File: config.mk
export PLATFORM = ihp-sg13g2
export DESIGN_NAME = core_sequencer_flat
export DESIGN_NICKNAME = d
export VERILOG_FILES = /design/src/rtl/core_pkg.sv /design/src/rtl/core_sequencer_if.sv /design/src/rtl/core_seq_wait_timer.sv /design/src/rtl/core_sequencer.sv /design/src/flat_wrapper.sv
export SDC_FILE = /design/constraint.sdc
export NUM_CORES = 1
export LEC_CHECK = 0
export ABC_AREA = 1
export BUFFER_PORTS_ARGS = -buffer_cell sg13g2_buf_2
export CELL_PAD_IN_SITES_DETAIL_PLACEMENT = 2
export CELL_PAD_IN_SITES_GLOBAL_PLACEMENT = 2
export CORE_ASPECT_RATIO = 0.9
export CORE_MARGIN = 20
export CORE_UTILIZATION = 34
export DETAILED_ROUTE_END_ITERATION = 10
export PLACE_DENSITY = 0.91
export SYNTH_ARGS = -nofsm -noshare
export SYNTH_HDL_FRONTEND = slang
export SYNTH_HIERARCHICAL = 1
export SYNTH_SLANG_ARGS = --single-unit
File: constraint.sdc
create_clock -name clk -period 3.09 [get_ports clk]
set_clock_uncertainty 0.2 [all_clocks]
set_input_delay 0.4635 -clock clk [delete_from_list [all_inputs] [get_ports clk]]
set_output_delay 0.4635 -clock clk [all_outputs]
set_load 0.01 [all_outputs]
File: src/rtl/core_pkg.sv
// Shared definitions for the core control path: sequencer state encodings,
// mcause codes and PC-source select values. Also used by regfile/decoder.
package core_pkg;

    typedef enum logic [2:0] {
        ST_FETCH      = 3'b000,
        ST_DECODE     = 3'b001,
        ST_EXECUTE    = 3'b010,
        ST_WRITE_BACK = 3'b011,
        ST_MEM_WAIT   = 3'b100,
        ST_TRAP       = 3'b101
    } state_t;

    localparam logic [3:0] CAUSE_NONE           = 4'd0;
    localparam logic [3:0] CAUSE_IFETCH_FAULT   = 4'd1;
    localparam logic [3:0] CAUSE_ILLEGAL        = 4'd2;
    localparam logic [3:0] CAUSE_BREAKPOINT     = 4'd3;
    localparam logic [3:0] CAUSE_LOAD_MISALIGN  = 4'd4;
    localparam logic [3:0] CAUSE_LOAD_FAULT     = 4'd5;
    localparam logic [3:0] CAUSE_STORE_MISALIGN = 4'd6;
    localparam logic [3:0] CAUSE_STORE_FAULT    = 4'd7;
    localparam logic [3:0] CAUSE_ECALL          = 4'd11;

    localparam logic PC_SEL_NEXT = 1'b0;
    localparam logic PC_SEL_TRAP = 1'b1;

    // Data-side fault code depends only on access direction.
    function automatic logic [3:0] mem_fault_cause(input logic is_store);
        return is_store ? CAUSE_STORE_FAULT : CAUSE_LOAD_FAULT;
    endfunction

    function automatic logic [3:0] misalign_cause(input logic is_store);
        return is_store ? CAUSE_STORE_MISALIGN : CAUSE_LOAD_MISALIGN;
    endfunction

endpackage

File: src/rtl/core_sequencer_if.sv
// Instruction/data memory handshake bundle between the sequencer (master)
// and the memory ports (slave). Requests are levels held until ready.
interface core_sequencer_if;
    logic imem_req;
    logic imem_ready;
    logic imem_err;
    logic dmem_req;
    logic dmem_we;
    logic dmem_ready;
    logic dmem_err;

    modport master (
        output imem_req, dmem_req, dmem_we,
        input  imem_ready, imem_err, dmem_ready, dmem_err
    );

    modport slave (
        input  imem_req, dmem_req, dmem_we,
        output imem_ready, imem_err, dmem_ready, dmem_err
    );
endinterface

File: src/rtl/core_seq_wait_timer.sv
// Memory wait counter for the sequencer. Cleared while the sequencer is not
// waiting on memory; counts stalled cycles; flags the cycle on which the
// stall reaches TIMEOUT_CYC so the sequencer can trap on the next edge.
module core_seq_wait_timer #(
    parameter int TIMEOUT_CYC = 255
) (
    input  logic clk,
    input  logic rst_n,
    input  logic clear,
    input  logic count_en,
    output logic expired
);
    localparam int W = $clog2(TIMEOUT_CYC + 1);

    logic [W-1:0] count_q, count_d;

    // Next count: hold at zero outside wait states, step on each stalled cycle.
    always_comb begin
        count_d = count_q;
        if (clear) begin
            count_d = '0;
        end else if (count_en) begin
            count_d = count_q + 1'b1;
        end
    end

    assign expired = count_en && !clear && (count_q == W'(TIMEOUT_CYC - 1));

    // Counter register.
    always_ff @(posedge clk or negedge rst_n) begin
        if (!rst_n) begin
            count_q <= '0;
        end else begin
            count_q <= count_d;
        end
    end
endmodule

File: src/rtl/core_sequencer.sv
// Multi-cycle control FSM for the unprivileged core: fetch/decode/execute/
// memory/write-back sequencing, PC update select, synchronous traps and the
// instret counter. Optional memory wait timeout: CORE_SEQ_MEM_TIMEOUT_EN.
module core_sequencer
    import core_pkg::*;
#(
    parameter int CNT_W = 32
`ifdef CORE_SEQ_MEM_TIMEOUT_EN
    ,
    parameter int TIMEOUT_CYC = 255
`endif
) (
    input  logic             clk,
    input  logic             rst_n,
    input  logic             run,
    core_sequencer_if.master mem,
    input  logic             dec_illegal,
    input  logic             dec_ecall,
    input  logic             dec_ebreak,
    input  logic             dec_load,
    input  logic             dec_store,
    input  logic             dec_wr_rd,
    input  logic             ex_misalign,
    output logic [2:0]       state,
    output logic             ir_load,
    output logic             reg_write,
    output logic             pc_en,
    output logic             pc_sel,
    output logic             trap_valid,
    output logic [3:0]       trap_cause,
    output logic [CNT_W-1:0] instret
);
    state_t           state_q, state_d;
    logic [3:0]       cause_q, cause_d;
    logic [CNT_W-1:0] instret_q, instret_d;
    logic             ld_q, ld_d;
    logic             st_q, st_d;
    logic             wr_q, wr_d;
    // Low through reset and the first edge after release, so no fetch is
    // requested before the core has seen a clock.
    logic             active_q, active_d;

    logic             imem_req_c;
    logic             dmem_req_c;
    logic             dmem_we_c;
    logic             timeout_hit;

`ifdef CORE_SEQ_MEM_TIMEOUT_EN
    logic wait_clear;
    logic wait_en;

    assign wait_clear = !((state_q == ST_FETCH) || (state_q == ST_MEM_WAIT));
    assign wait_en    = ((state_q == ST_FETCH) && imem_req_c && !mem.imem_ready) ||
                        ((state_q == ST_MEM_WAIT) && !mem.dmem_ready);

    core_seq_wait_timer #(
        .TIMEOUT_CYC (TIMEOUT_CYC)
    ) u_wait_timer (
        .clk      (clk),
        .rst_n    (rst_n),
        .clear    (wait_clear),
        .count_en (wait_en),
        .expired  (timeout_hit)
    );
`else
    assign timeout_hit = 1'b0;
`endif

    // Next-state, trap capture, retire count and per-state strobes.
    always_comb begin
        state_d    = state_q;
        cause_d    = cause_q;
        instret_d  = instret_q;
        ld_d       = ld_q;
        st_d       = st_q;
        wr_d       = wr_q;
        active_d   = 1'b1;
        imem_req_c = 1'b0;
        dmem_req_c = 1'b0;
        dmem_we_c  = 1'b0;
        ir_load    = 1'b0;
        reg_write  = 1'b0;
        pc_en      = 1'b0;
        pc_sel     = PC_SEL_NEXT;
        trap_valid = 1'b0;

        case (state_q)
            ST_FETCH: begin
                imem_req_c = run && active_q;
                // ready without an outstanding request is ignored; err wins over ready
                if (imem_req_c && mem.imem_ready) begin
                    if (mem.imem_err) begin
                        state_d = ST_TRAP;
                        cause_d = CAUSE_IFETCH_FAULT;
                    end else begin
                        ir_load = 1'b1;
                        state_d = ST_DECODE;
                    end
                end else if (timeout_hit) begin
                    state_d = ST_TRAP;
                    cause_d = CAUSE_IFETCH_FAULT;
                end
            end

            ST_DECODE: begin
                ld_d = dec_load;
                st_d = dec_store;
                wr_d = dec_wr_rd;
                if (dec_illegal) begin
                    state_d = ST_TRAP;
                    cause_d = CAUSE_ILLEGAL;
                end else if (dec_ebreak) begin
                    state_d = ST_TRAP;
                    cause_d = CAUSE_BREAKPOINT;
                end else if (dec_ecall) begin
                    state_d = ST_TRAP;
                    cause_d = CAUSE_ECALL;
                end else begin
                    state_d = ST_EXECUTE;
                end
            end

            ST_EXECUTE: begin
                if ((ld_q || st_q) && ex_misalign) begin
                    state_d = ST_TRAP;
                    cause_d = misalign_cause(st_q);
                end else if (ld_q || st_q) begin
                    state_d = ST_MEM_WAIT;
                end else begin
                    state_d = ST_WRITE_BACK;
                end
            end

            ST_MEM_WAIT: begin
                dmem_req_c = 1'b1;
                dmem_we_c  = st_q;
                if (mem.dmem_ready) begin
                    if (mem.dmem_err) begin
                        state_d = ST_TRAP;
                        cause_d = mem_fault_cause(st_q);
                    end else begin
                        state_d = ST_WRITE_BACK;
                    end
                end else if (timeout_hit) begin
                    state_d = ST_TRAP;
                    cause_d = mem_fault_cause(st_q);
                end
            end

            ST_WRITE_BACK: begin
                reg_write = wr_q && !st_q;
                pc_en     = 1'b1;
                pc_sel    = PC_SEL_NEXT;
                instret_d = instret_q + 1'b1;
                state_d   = ST_FETCH;
            end

            ST_TRAP: begin
                trap_valid = 1'b1;
                pc_en      = 1'b1;
                pc_sel     = PC_SEL_TRAP;
                state_d    = ST_FETCH;
            end

            default: begin
                state_d = ST_FETCH;
            end
        endcase
    end

    // Control state registers; async reset abandons any outstanding access.
    always_ff @(posedge clk or negedge rst_n) begin
        if (!rst_n) begin
            state_q   <= ST_FETCH;
            cause_q   <= CAUSE_NONE;
            instret_q <= '0;
            ld_q      <= 1'b0;
            st_q      <= 1'b0;
            wr_q      <= 1'b0;
            active_q  <= 1'b0;
        end else begin
            state_q   <= state_d;
            cause_q   <= cause_d;
            instret_q <= instret_d;
            ld_q      <= ld_d;
            st_q      <= st_d;
            wr_q      <= wr_d;
            active_q  <= active_d;
        end
    end

    assign state        = state_q;
    assign trap_cause   = cause_q;
    assign instret      = instret_q;
    assign mem.imem_req = imem_req_c;
    assign mem.dmem_req = dmem_req_c;
    assign mem.dmem_we  = dmem_we_c;
endmodule

File: src/flat_wrapper.sv
// flat-port wrapper written by rule: the top's interface ports become plain ports
module core_sequencer_flat import core_pkg::*;
#(
    parameter int CNT_W = 32

)
  (clk, rst_n, run, dec_illegal, dec_ecall, dec_ebreak, dec_load, dec_store, dec_wr_rd, ex_misalign, state, ir_load, reg_write, pc_en, pc_sel, trap_valid, trap_cause, instret, mem_imem_req, mem_dmem_req, mem_dmem_we, mem_imem_ready, mem_imem_err, mem_dmem_ready, mem_dmem_err);
  core_sequencer_if mem_i ();
  input  logic clk;
  input  logic rst_n;
  input  logic run;
  input  logic dec_illegal;
  input  logic dec_ecall;
  input  logic dec_ebreak;
  input  logic dec_load;
  input  logic dec_store;
  input  logic dec_wr_rd;
  input  logic ex_misalign;
  output logic [2:0] state;
  output logic ir_load;
  output logic reg_write;
  output logic pc_en;
  output logic pc_sel;
  output logic trap_valid;
  output logic [3:0] trap_cause;
  output logic [CNT_W-1:0] instret;
  output wire logic [$bits(mem_i.imem_req)-1:0] mem_imem_req;
  output wire logic [$bits(mem_i.dmem_req)-1:0] mem_dmem_req;
  output wire logic [$bits(mem_i.dmem_we)-1:0] mem_dmem_we;
  input wire logic [$bits(mem_i.imem_ready)-1:0] mem_imem_ready;
  input wire logic [$bits(mem_i.imem_err)-1:0] mem_imem_err;
  input wire logic [$bits(mem_i.dmem_ready)-1:0] mem_dmem_ready;
  input wire logic [$bits(mem_i.dmem_err)-1:0] mem_dmem_err;
  assign mem_imem_req = mem_i.imem_req;
  assign mem_dmem_req = mem_i.dmem_req;
  assign mem_dmem_we = mem_i.dmem_we;
  assign mem_i.imem_ready = mem_imem_ready;
  assign mem_i.imem_err = mem_imem_err;
  assign mem_i.dmem_ready = mem_dmem_ready;
  assign mem_i.dmem_err = mem_dmem_err;
  core_sequencer #(.CNT_W(CNT_W)) u_core (.clk(clk), .rst_n(rst_n), .run(run), .mem(mem_i), .dec_illegal(dec_illegal), .dec_ecall(dec_ecall), .dec_ebreak(dec_ebreak), .dec_load(dec_load), .dec_store(dec_store), .dec_wr_rd(dec_wr_rd), .ex_misalign(ex_misalign), .state(state), .ir_load(ir_load), .reg_write(reg_write), .pc_en(pc_en), .pc_sel(pc_sel), .trap_valid(trap_valid), .trap_cause(trap_cause), .instret(instret));
endmodule
Word-level counts from Yosys, hierarchy flattened:

Index checks and enable logic that the tools add are counted.
Widths: inputs -> output; s select.

* add/sub/neg operators: 1
* eq/ne operators: 11
* muxes and demuxes: 30
* reductions and logical operators: 11

Operators with widths (number)
* $add 32x1->32 const B: 1
* $mux 4: 8
* $mux 3: 9
* $pmux 4 s4: 1
* $pmux 3 s4: 1
* $mux 1: 9
* $reduce_and 7->1: 1
* $eq 3x2->1 const B: 2
* $eq 3x3->1 const B: 2
* $ne 2x2->1 const B: 3
* $logic_and 1x1->1: 4
* $mux 2: 2
* $ne 2x1->1 const B: 2
* $ne 4x4->1 const B: 1
* $reduce_bool 4->1: 1
* $eq 3x1->1 const B: 1
* $logic_not 3->1: 1
* $reduce_and 2->1: 1
* $reduce_or 2->1: 1
* $logic_not 1->1: 1
* $logic_or 1x1->1: 1

* flip-flop bits (word level): 43
* input port bits: 14
* output and inout bits: 47
* word-level logic and storage cells: 60

Longest topological paths before layout:

Gate-level depths: netlist (run 1).

* depth after elaboration: 4
* gate-level depth with buffers: 11
* depth with buffers taken out: 11

Worst setup path before layout (run 1):

OpenSTA, ideal clock, no wires.

* path kind: flip-flop to flip-flop
* start: reg u_core.state_q[2], in the netlist u_core/state[2]
* end: reg u_core.instret_q[21], in the netlist u_core/instret[21]
* setup time: 118 ps
* arrival: 1958 ps
* required time: 2772 ps
* slack: 814 ps
* stages on the path, launching flop included: 12
* path buffers: 0
* clock period less this slack: 2276 ps
* path through: dfrbpq_1 inv_4 nand3_1 nor3_2 nand4_1 nor3_2 nand4_1 nor3_2 nand3_1 nor3_2 nand3_1 nor2b_1

* cells in the longest elaborated chain, start to end: 1

RTL lines
* start, declared: RTL line core_sequencer.sv:33 `state_t state_q, state_d;`
* start signal, assigned: RTL line core_sequencer.sv:182 `state_q <= state_d;`
* $eq 3x2->1: RTL line core_sequencer.sv:87 `case (state_q)`
* end signal, assigned: RTL line core_sequencer.sv:184 `instret_q <= instret_d;`
* end, declared: RTL line core_sequencer.sv:35 `logic [CNT_W-1:0] instret_q, instret_d;`

No other way between the ends.
A chain may end at the register's enable or synchronous reset.

Worst setup path after layout (run 1):

* start: reg u_core.state_q[2], in the netlist u_core/state[2]
* end: reg u_core.instret_q[22], in the netlist u_core/instret[22]

The elaborated chain is that of the path after synthesis.

==> results of run 1 <==
## report_power, final
| part | switching (uW) | total [uW] | internal [uW] |
|---|---|---|---|
| Sequential | 38.7 | 907 | 868 |
| Combinational | 201 | 330 | 128 |
| Clock | 128 | 240 | 112 |
## registers in the layout (all words and copies together) (netlist names)
register           count
u_core/instret        32
u_core/trap_cause      4
u_core/st_q            1
u_core/ld_q            1
u_core/state           3
u_core/wr_q            1
u_core/active_q        1
## cells in the mapped netlist, types with 2 or more instances
library cell,instances
xor2_1,9
nand2b_1,4
o21ai_1,9
dfrbpq_1,43
and3_1,2
nand4_1,6
nor3_1,8
a221oi_1,2
nand2_1,19
nor2_1,17
nand3_1,9
xnor2_1,12
inv_1,23
nor4_1,2
nor3_2,4
nor2b_1,10
a21oi_1,13
## path summary, 6_finish.rpt
| kind | cells past startpoint | startpoint | endpoint |
|---|---|---|---|
| worst min register to register | 1 | u_core/instret[7] | u_core/instret[7] |
| worst max register to register | 11 | u_core/state[2] | u_core/instret[22] |
| max in group asynchronous | 4 | rst_n | u_core/instret[19] |
| worst min-delay path | 1 | u_core/instret[7] | u_core/instret[7] |
| min in group asynchronous | 1 | rst_n | u_core/instret[27] |
| worst max-delay path | 11 | u_core/state[2] | u_core/instret[22] |
## stage by stage
stage          util [%]  power, uW  std cells
2_1_floorplan         -       1100        197
3_3_place_gp       42.6       1230        264
3_5_place_dp       42.6       1250        264
4_1_cts            44.2       1490        278
5_1_grt            44.2       1560        278
6_report           44.2       1480        278
## cell families (layout without fill, tap and decap cells)
family	count (synthesis)	in the layout	synth area share (%)
other	1	1	0.205
buffers and inverters	25	106	4.05
AOI/OAI and AO/OA	24	24	6.46
muxes	1	1	0.513
DFF	43	43	59.5
xor gates and xnor gates	21	21	8.62
and+or+nand+nor	82	82	20.6
## final cells by class
class	count	share of cell area, %
Clock buffer	9	3.04
Timing Repair Buffer	68	14.0
Multi-Input combinational cell	128	29.9
Clock inverter	5	0.634
Inverter	24	3.17
Tie cell	1	0.169
Sequential cell	43	49.1
## critical path, stage by stage, from the launching register on
cell and delay [ns]:
dfrbpq_1 0.23, inv_4 0.05, nand3_1 0.10, nor3_2 0.17
nand4_1 0.32, nor3_2 0.27, nand4_1 0.26, nor3_2 0.22
nand3_1 0.22, nor3_2 0.15, nand3_1 0.12, a21oi_1 0.08
## routing by layer
| metal | vias up | track usage [%] | part of all wire, % |
|---|---|---|---|
| Metal4 | 0 | 0 | 0.26 |
| Metal1 | 843 | - | - |
| Metal5 | - | 0 | 0 |
| Metal3 | 4 | 9.48 | 46 |
| Metal2 | 713 | 13.8 | 53 |
==> metrics.md, run 1 <==
| Metric | Value |
|---|---|
| Outcome | `finished clean` |
| Main synth FF type | `dfrbpq_1` |
| Count of state elements after synthesis | `43` |
| Worst-Skew Late Latency | `0.24 ns` |
| HPWL after DPL | `~6.5 mm` |
| Synthesis warning total | `4` |
| DRT iter0 DRCs | `about 40` |
| Peak Freq | `around 0.4 GHz` |
| Share of layout cells above drive strength 1 | `between 20% and 30%` |
| RD Place Congestion | `about 0.55` |
| CTS tree | `built` |
| Clock Path Buffers | `2` |
| # diodes | `0` |
| Clock Tree Root | `buf_4` |
| Cell variety after synth | `22` |
| P per Cell Area | `344 nW/um2` |
| Syn Nets | `211` |
| Synth Area per Inst | `about 18 um2` |
| Post-synth top area share | `59.5%` |
| DRC violations left | `0` |
| Max_slew headroom | `about 88%` |
| Initial antenna violation count | `0` |
| Vias in the first global route | `~1,800` |
| WP data required | `~3.0 ns` |
| WS Path Type | `register to register` |
| Area contributors post-synth | `dfrbpq_1 (60%), xnor2_1 (4.9%), nand2_1 (3.9%), xor2_1 (3.7%), inv_1 (3.5%)` |
| Final setup margin | `approximately 0.57 ns` |
| DP Worst Slack | `about 0.61 ns` |
| Unrepaired setup endpoints after global routing | `false` |
| WP data arrival | `2.43 ns` |
| R2R setup slack | `roughly 0.57 ns` |
| Footprint of the multi-input gates | `roughly 1300 um2` |
| Port Buf Inserts | `60` |
| Final worst-path cycle share | `81.6%` |
| Metal4 WL post-DR | `between 20 and 25 um` |
| Setup Fix Bufs, Post-CTS | `0` |
| Pre-Repair DR Iteration Count | `4` |
| Hold buffers post-CTS | `0` |
| Placed cell area | `4130 um2` |
| Total GRT Usage | `between 5 and 6%` |
| Fill cells | `640` |
| Finished Cell Area | `around 4300 um2` |
| Startpoint types | `register` |
| Max-fanout violation count | `0` |
| TritonCTS sink count | `43` |
| Mapped Cells | `approximately 200` |
| Slew @ Worst Pin | `between 0.3 and 0.4 ns` |
| Wirelength, routed | `between 7 and 8 mm` |
| Die ar. | `20,200 um2` |
| Core Area | `between 9000 and 10,000 um2` |
| Metal3 routed WL | `between 3 and 4 mm` |
| Largest net degree at the start of global routing | `9` |
| Tap cells | `0` |
| Die height | `137 um` |
| DR WL/cell | `about 29 um` |
| Leading cell type in the layout, fill and taps excluded | `buf_2` |
| Final Hold Viols | `0` |
| HP Class | `register to register` |
| Top Ports | `between 60 and 70` |
| Crit. End Element | `register` |
| Via Count | `between 1,500 and 2,000` |
| Largest area contributor in the netlist | `dfrbpq_1` |
| Clk pin slew, worst setup/hold paths | `roughly 0.05 ns` |
| Critical Path Fanout Max | `7` |
| Resized Gates After CTS | `0` |
| Static leakage | `0.352 uW` |
| CTS buffer count | `9` |
| Synthesized area | `between 3000 and 4000 um2` |
| Area Overhead vs Synth | `21.3%` |
| Rows | `24` |
| Peak VDD IR | `roughly 0.0016 V` |
| Setup_tns | `0 ns` |
| Setup-failing EPs final | `0` |
| Via/cell ratio | `5.61` |
| Initial Util | `a little over a third` |
| H-tree Lvls | `3` |
| FF+latch area | `roughly 2100 um2` |
| Global-route wire length before repair | `around 12 mm` |
| Routed Antenna Nets | `0` |
| Global route total overflow | `0` |
| Most frequent cells in the layout | `buf_2 (60), dfrbpq_1 (43), inv_1 (28)` |
| DIE WIDTH | `148 um` |
| Layout net count | `289` |
| Worst hold slack | `roughly 0.09 ns` |
| Metal2 Wirelength | `between 4 and 5 mm` |
| Max-slew violations | `0` |
| Tmin final | `2.52 ns` |
| Sequential area share after synthesis | `about three fifths` |
| Max cap viols | `0` |
(Power assumes the default switching activity.)
==> run 2, diff against run 1 <==
==> constraint.sdc (replaced) <==
create_clock -name clk -period 2.65 [get_ports clk]
set_clock_uncertainty 0.2 [all_clocks]
set_input_delay 0.3975 -clock clk [delete_from_list [all_inputs] [get_ports clk]]
set_output_delay 0.3975 -clock clk [all_outputs]
set_load 0.01 [all_outputs]
==> metrics.md, run 2 (synthesis results as in run 1) <==
| Metric | Value |
|---|---|
| CP top delay family | `simple AND/OR/NAND/NOR gates` |
| DRC violations left | `0` |
| Share of layout cells above drive strength 1 | `about a quarter` |
| Worst hold path stage count | `1` |
| Hold buffers post-CTS | `0` |
| Static leakage | `0.348 uW` |
| Critical-path cell list | `inv_4 > nand3_1 > nor3_2 > nand4_1 > nor3_2 > nand4_1 > nor3_2 > nand3_1 > nor3_2 > nand3_1 > a21oi_1` |
| Rows | `24` |
| R2R setup slack | `between 0.3 and 0.4 ns` |
| CTS tree | `built` |
| H-tree Lvls | `3` |
| Critical Path Fanout Max | `7` |
| Top Ports | `between 60 and 70` |
| Tmin final | `2.34 ns` |
| Resized Gates After CTS | `0` |
| Most frequent cells in the layout | `buf_2 (60), dfrbpq_1 (43), inv_1 (28)` |
| TritonCTS sink count | `43` |
| DP Worst Slack | `between 0.3 and 0.4 ns` |
| Worst r2r path cells | `11` |
| Final Hold Viols | `0` |
| WS Path Type | `register to register` |
| Global route total overflow | `0` |
| Hold path startpoint | `u_core/instret[31]` |
| RD Place Congestion | `approximately 0.54` |
| Peak Freq | `approximately 0.43 GHz` |
| Clock Path Buffers | `2` |
| Area Overhead vs Synth | `21.5%` |
| DR WL/cell | `27.8 um` |
| Via/cell ratio | `5.56` |
| Pre-Repair DR Iteration Count | `4` |
| Total power | `between 1500 and 2000 uW` |
| Max-fanout violation count | `0` |
| Initial antenna violation count | `0` |
| Setup-failing EPs final | `0` |
| Clock Tree Root | `buf_4` |
| Worst stage delay on the critical path | `0.26 ns` |
| WP data arrival | `between 2 and 2.5 ns` |
| Wirelength, routed | `between 7 and 8 mm` |
| Layout net count | `290` |
| DIE WIDTH | `approximately 150 um` |
| Max-slew violations | `0` |
| P per Cell Area | `398 nW/um2` |
| Crit-path slowest cell | `nand4_1` |
| # diodes | `0` |
| Crit. End Element | `register` |
| Largest register FFs | `32` |
| Routed Antenna Nets | `0` |
| Finished Cell Area | `between 4000 and 5000 um2` |
| Setup Fix Bufs, Post-CTS | `0` |
| Initial Util | `between 30% and 40%` |
| Max_slew headroom | `between 80% and 90%` |
| Peak VDD IR | `around 0.0027 V` |
| Largest net degree at the start of global routing | `9` |
| Final setup margin | `~0.31 ns` |
| Via Count | `about 1,600` |
| Setup_tns | `0 ns` |
| Cell with the most instances on the worst path | `nor3_2` |
| WP data required | `2.56 ns` |
| Reg2reg end | `u_core/instret[22]` |
| Tap cells | `0` |
| Die height | `~140 um` |
| Startpoint types | `register` |
| Max cap viols | `0` |
| Sum of buffers and inverters on the critical path | `1` |
| Vias in the first global route | `between 1,500 and 2,000` |
| Die ar. | `20,200 um2` |
| Core Area | `9710 um2` |
| WHS Endpoint | `u_core/instret[31]` |
| Clk pin slew, worst setup/hold paths | `around 0.040 ns` |
| HP Class | `register to register` |
| Final design utilization | `roughly 44%` |
| DRT iter0 DRCs | `42` |
| Total GRT Usage | `5.56%` |
| R2R Path Start | `u_core/state[2]` |
| Placed cell area | `4140 um2` |
| Port Buf Inserts | `60` |
| HPWL after DPL | `between 6 and 7 mm` |
| Leading cell type in the layout, fill and taps excluded | `buf_2` |
| Slew @ Worst Pin | `about 0.28 ns` |
| CTS buffer count | `9` |
| Unrepaired setup endpoints after global routing | `false` |
| Worst-Skew Late Latency | `around 0.24 ns` |
| Global-route wire length before repair | `12.0 mm` |
| Final worst-path cycle share | `approximately nine tenths` |
| Outcome | `finished clean` |
run 2: changes by cell type in the layout (fill, tap and decap cells not counted), sizes merged:
cell and change:
buf +1
run 2: where the power goes:
group	internal, uW	switching (uW)	total (uW)
clock	130	149	280
combinational	150	225	375
sequential	1010	44.4	1060
total	1290	419	1710
run 2: worst max path at each step:
stage                               start                 end  cells after the start
after floorplan           u_core/state[2]  u_core/instret[21]                     11
after global placement    u_core/state[2]  u_core/instret[21]                     11
after detailed placement  u_core/state[2]  u_core/instret[22]                     11
after CTS                 u_core/state[2]  u_core/instret[22]                     11
after global routing      u_core/state[2]  u_core/instret[22]                     11
final                     u_core/state[2]  u_core/instret[22]                     11
run 2: layer usage:
metal / wire (um) / GRT usage (%) / vias to the layer above
Metal5: 0 / 0 / -
Metal4: 10 / 0 / 0
Metal3: 3680 / 9.45 / 2
Metal2: 4070 / 13.3 / 703
Metal1: - / - / 845
run 2: layout make-up:
cell class              count  area, um2
repair buffers             69        610
clock buffers               9        131
multi-input cells         128       1280
fillers                   662       5410
flip-flops and latches     43       2110
inverters                  24        136
tie cells                   1       7.26
clock inverters             5       27.2
run 2: stage by stage:
stage | std cells | hold slack [ns]
after CTS | 279 | 0.0877
after floorplan | 197 | 0.0795
after global placement | 265 | 0.0715
final | 279 | 0.0842
after global routing | 279 | 0.105
after detailed placement | 265 | 0.0802
run 2: worst register-to-register path: stages (launching register included):
cell,delay [ns]
dfrbpq_1,0.23
inv_4,0.05
nand3_1,0.10
nor3_2,0.17
nand4_1,0.17
nor3_2,0.25
nand4_1,0.26
nor3_2,0.21
nand3_1,0.21
nor3_2,0.16
nand3_1,0.13
a21oi_1,0.09
==> run 3, diff against run 2 <==
--- a/config.mk
+++ b/config.mk
@@ -5,14 +5,14 @@
 export SDC_FILE = /design/constraint.sdc
 export NUM_CORES = 1
 export LEC_CHECK = 0
-export ABC_AREA = 1
 export BUFFER_PORTS_ARGS = -buffer_cell sg13g2_buf_2
 export CELL_PAD_IN_SITES_DETAIL_PLACEMENT = 2
 export CELL_PAD_IN_SITES_GLOBAL_PLACEMENT = 2
 export CORE_ASPECT_RATIO = 0.9
 export CORE_MARGIN = 20
-export CORE_UTILIZATION = 34
+export CORE_UTILIZATION = 35
 export DETAILED_ROUTE_END_ITERATION = 10
+export GPL_TIMING_DRIVEN = 0
 export PLACE_DENSITY = 0.91
 export SYNTH_ARGS = -nofsm -noshare
 export SYNTH_HDL_FRONTEND = slang
==> metrics.md, run 3 <==
| Metric | Value |
|---|---|
| Worst r2r path cells | `7` |
| Wirelength, routed | `8.27 mm` |
| Synth Area per Inst | `~19 um2` |
| Max cap viols | `0` |
| Clk pin slew, worst setup/hold paths | `0.04 ns` |
| Setup Fix Bufs, Post-CTS | `0` |
| Total power | `1770 uW` |
| Global-route wire length before repair | `~13 mm` |
| Crit. End Element | `register` |
| Peak VDD IR | `between 0.002 and 0.003 V` |
| Via Count | `between 1,500 and 2,000` |
| DRC violations left | `0` |
| Static leakage | `between 0.3 and 0.4 uW` |
| TritonCTS sink count | `43` |
| Max_slew headroom | `87.2%` |
| Most numerous cell in the Yosys netlist | `dfrbpq_1` |
| Largest register FFs | `32` |
| Hold buffers post-CTS | `0` |
| Synthesis warning total | `4` |
| Synth cell count leaders | `dfrbpq_1 (43), xnor2_1 (20), nor2_1 (15)` |
| Slew @ Worst Pin | `0.322 ns` |
| Max-slew violations | `0` |
| Post-synth top area share | `around 57%` |
| # diodes | `0` |
| Global route total overflow | `0` |
| Setup-failing EPs final | `0` |
| Outcome | `finished clean` |
| Pre-Repair DR Iteration Count | `4` |
| Initial Util | `a little over a third` |
| Port Buf Inserts | `60` |
| Initial antenna violation count | `0` |
| Via/cell ratio | `a little under 6` |
| Largest area contributor in the netlist | `dfrbpq_1` |
| Setup crit end | `u_core/instret[29]` |
| Area contributors post-synth | `dfrbpq_1 (57%), xnor2_1 (7.8%), xor2_1 (4.7%), mux2_1 (3.9%), nand4_1 (3.2%)` |
| Routed Antenna Nets | `0` |
| Sequential area share after synthesis | `a little under three fifths` |
| Main synth FF type | `dfrbpq_1` |
| Largest net degree at the start of global routing | `9` |
| Placed cell count | `between 200 and 300` |
| Mapped Cells | `about 190` |
| DIE WIDTH | `149 um` |
| Critical Path Fanout Max | `8` |
| Worst hold slack | `approximately 0.087 ns` |
| Total GRT Usage | `under 10%` |
| Layout net count | `roughly 290` |
| WS Path Type | `register to register` |
| Cell variety after synth | `27` |
| Area Overhead vs Synth | `20.8%` |
| DR WL/cell | `29.9 um` |
| Core Area | `approximately 10,000 um2` |
| Tmin final | `about 2.0 ns` |
| HPWL after DPL | `around 7 mm` |
| HP Class | `register to register` |
| Tap cells | `0` |
| Most frequent cells in the layout | `buf_2 (60), dfrbpq_1 (43), xnor2_1 (20)` |
| WP data required | `between 2 and 3 ns` |
| CTS buffer count | `9` |
| Final Hold Viols | `0` |
| Fill cells | `around 670` |
| WP data arrival | `roughly 1.9 ns` |
| P per Cell Area | `about 400 nW/um2` |
| Max-fanout violation count | `0` |
| Peak Freq | `0.512 GHz` |
| Final worst-path cycle share | `73.7%` |
| Die height | `138 um` |
| Leading cell type in the layout, fill and taps excluded | `buf_2` |
| Crit path from | `u_core/state[1]` |
| Non-Filler Instances | `around 280` |
| CTS tree | `built` |
| DRT iter0 DRCs | `slightly below 100` |
| Die ar. | `between 20,000 and 25,000 um2` |
| RD Place Congestion | `between 0.4 and 0.5` |
| Synthesized area | `3720 um2` |
| Count of state elements after synthesis | `43` |
| Startpoint types | `register` |
| Hold path startpoint | `u_core/instret[31]` |
| Reg2reg end | `u_core/instret[29]` |
| Share of layout cells above drive strength 1 | `~27%` |
| H-tree Lvls | `3` |
| Resized Gates After CTS | `0` |
| Syn Nets | `around 200` |
| Clock Path Buffers | `2` |
| Clock Tree Root | `buf_4` |
| R2R setup slack | `between 0.6 and 0.7 ns` |
| Worst-Skew Late Latency | `about 0.22 ns` |
| Setup_tns | `0 ns` |
| R2R Path Start | `u_core/state[1]` |
| Unrepaired setup endpoints after global routing | `false` |
| Vias in the first global route | `roughly 1,800` |
| Rows | `25` |
| Top Ports | `61` |
==> run 3: changes by cell type in the layout (fill, tap and decap cells not counted), sizes merged, moves of 3 or more <==
| cell | delta |
|---|---|
| a21oi | -9 |
| buf | +4 |
| nand2 | -5 |
| nand4 | +5 |
| xor2 | +3 |
| mux2 | +7 |
| xnor2 | +8 |
| o21ai | -3 |
| nor2b | -8 |
| and2 | +5 |
| nor3 | -4 |
| inv | -14 |
==> run 3: how the worst min path moves through the flow <==
stage	to	depth (start not counted)
6_report	u_core/instret[31]	1
4_1_cts	u_core/instret[31]	1
3_5_place_dp	u_core/instret[31]	1
5_1_grt	u_core/instret[31]	1
2_1_floorplan	u_core/instret[31]	1
3_3_place_gp	u_core/instret[31]	1
==> run 3: kinds of logic after synthesis <==
group | after synthesis | share of synthesized area (%)
mux | 8 | 3.90
buf+inv | 13 | 2.48
xor+xnor | 32 | 12.5
simple gates | 81 | 20.5
other cells | 1 | 0.195
flops | 43 | 56.6
compound gates | 14 | 3.90
==> run 3: worst max-delay path, stage by stage, from the launching register on <==
cell,delay (ns)
dfrbpq_1,0.21
buf_8,0.08
buf_1,0.15
nand3b_1,0.26
or3_2,0.30
nor4_2,0.29
nand4_1,0.21
xnor2_1,0.13
==> run 3: per-stage QoR <==
| stage | setup WS, ns | util (%) | instance area (um2) |
|---|---|---|---|
| floorplan | 1.10 | - | 3720 |
| global placement | 0.857 | 41.6 | 4270 |
| detailed placement | 0.678 | 42.4 | 4340 |
| CTS | 0.651 | 43.9 | 4500 |
| global route | 0.526 | 43.9 | 4500 |
| finish | 0.697 | 43.9 | 4500 |
==> run 3: layout make-up <==
type | count | area, um2 | share of cell area, %
Clock inverter | 5 | 27.2 | 0.605
Clock buffer | 9 | 131 | 2.90
Tie cell | 1 | 7.26 | 0.161
Sequential cell | 43 | 2110 | 46.8
Buffer | 3 | 38.1 | 0.847
Multi-Input combinational cell | 135 | 1520 | 33.8
Inverter | 10 | 54.4 | 1.21
Timing Repair Buffer | 70 | 617 | 13.7
==> run 3: metal layers <==
metal | track usage [%] | wire length (um) | vias up
Metal5 | 0 | 0 | -
Metal1 | - | - | 855
Metal2 | 15.2 | 4990 | 723
Metal3 | 7.98 | 3200 | 14
Metal4 | 0 | 80 | 0
==> run 3: where the power goes <==
| group | switching, uW | internal, uW |
|---|---|---|
| combinational | 234 | 217 |
| clock | 142 | 130 |
| sequential | 43.8 | 1000 |
| total | 420 | 1350 |
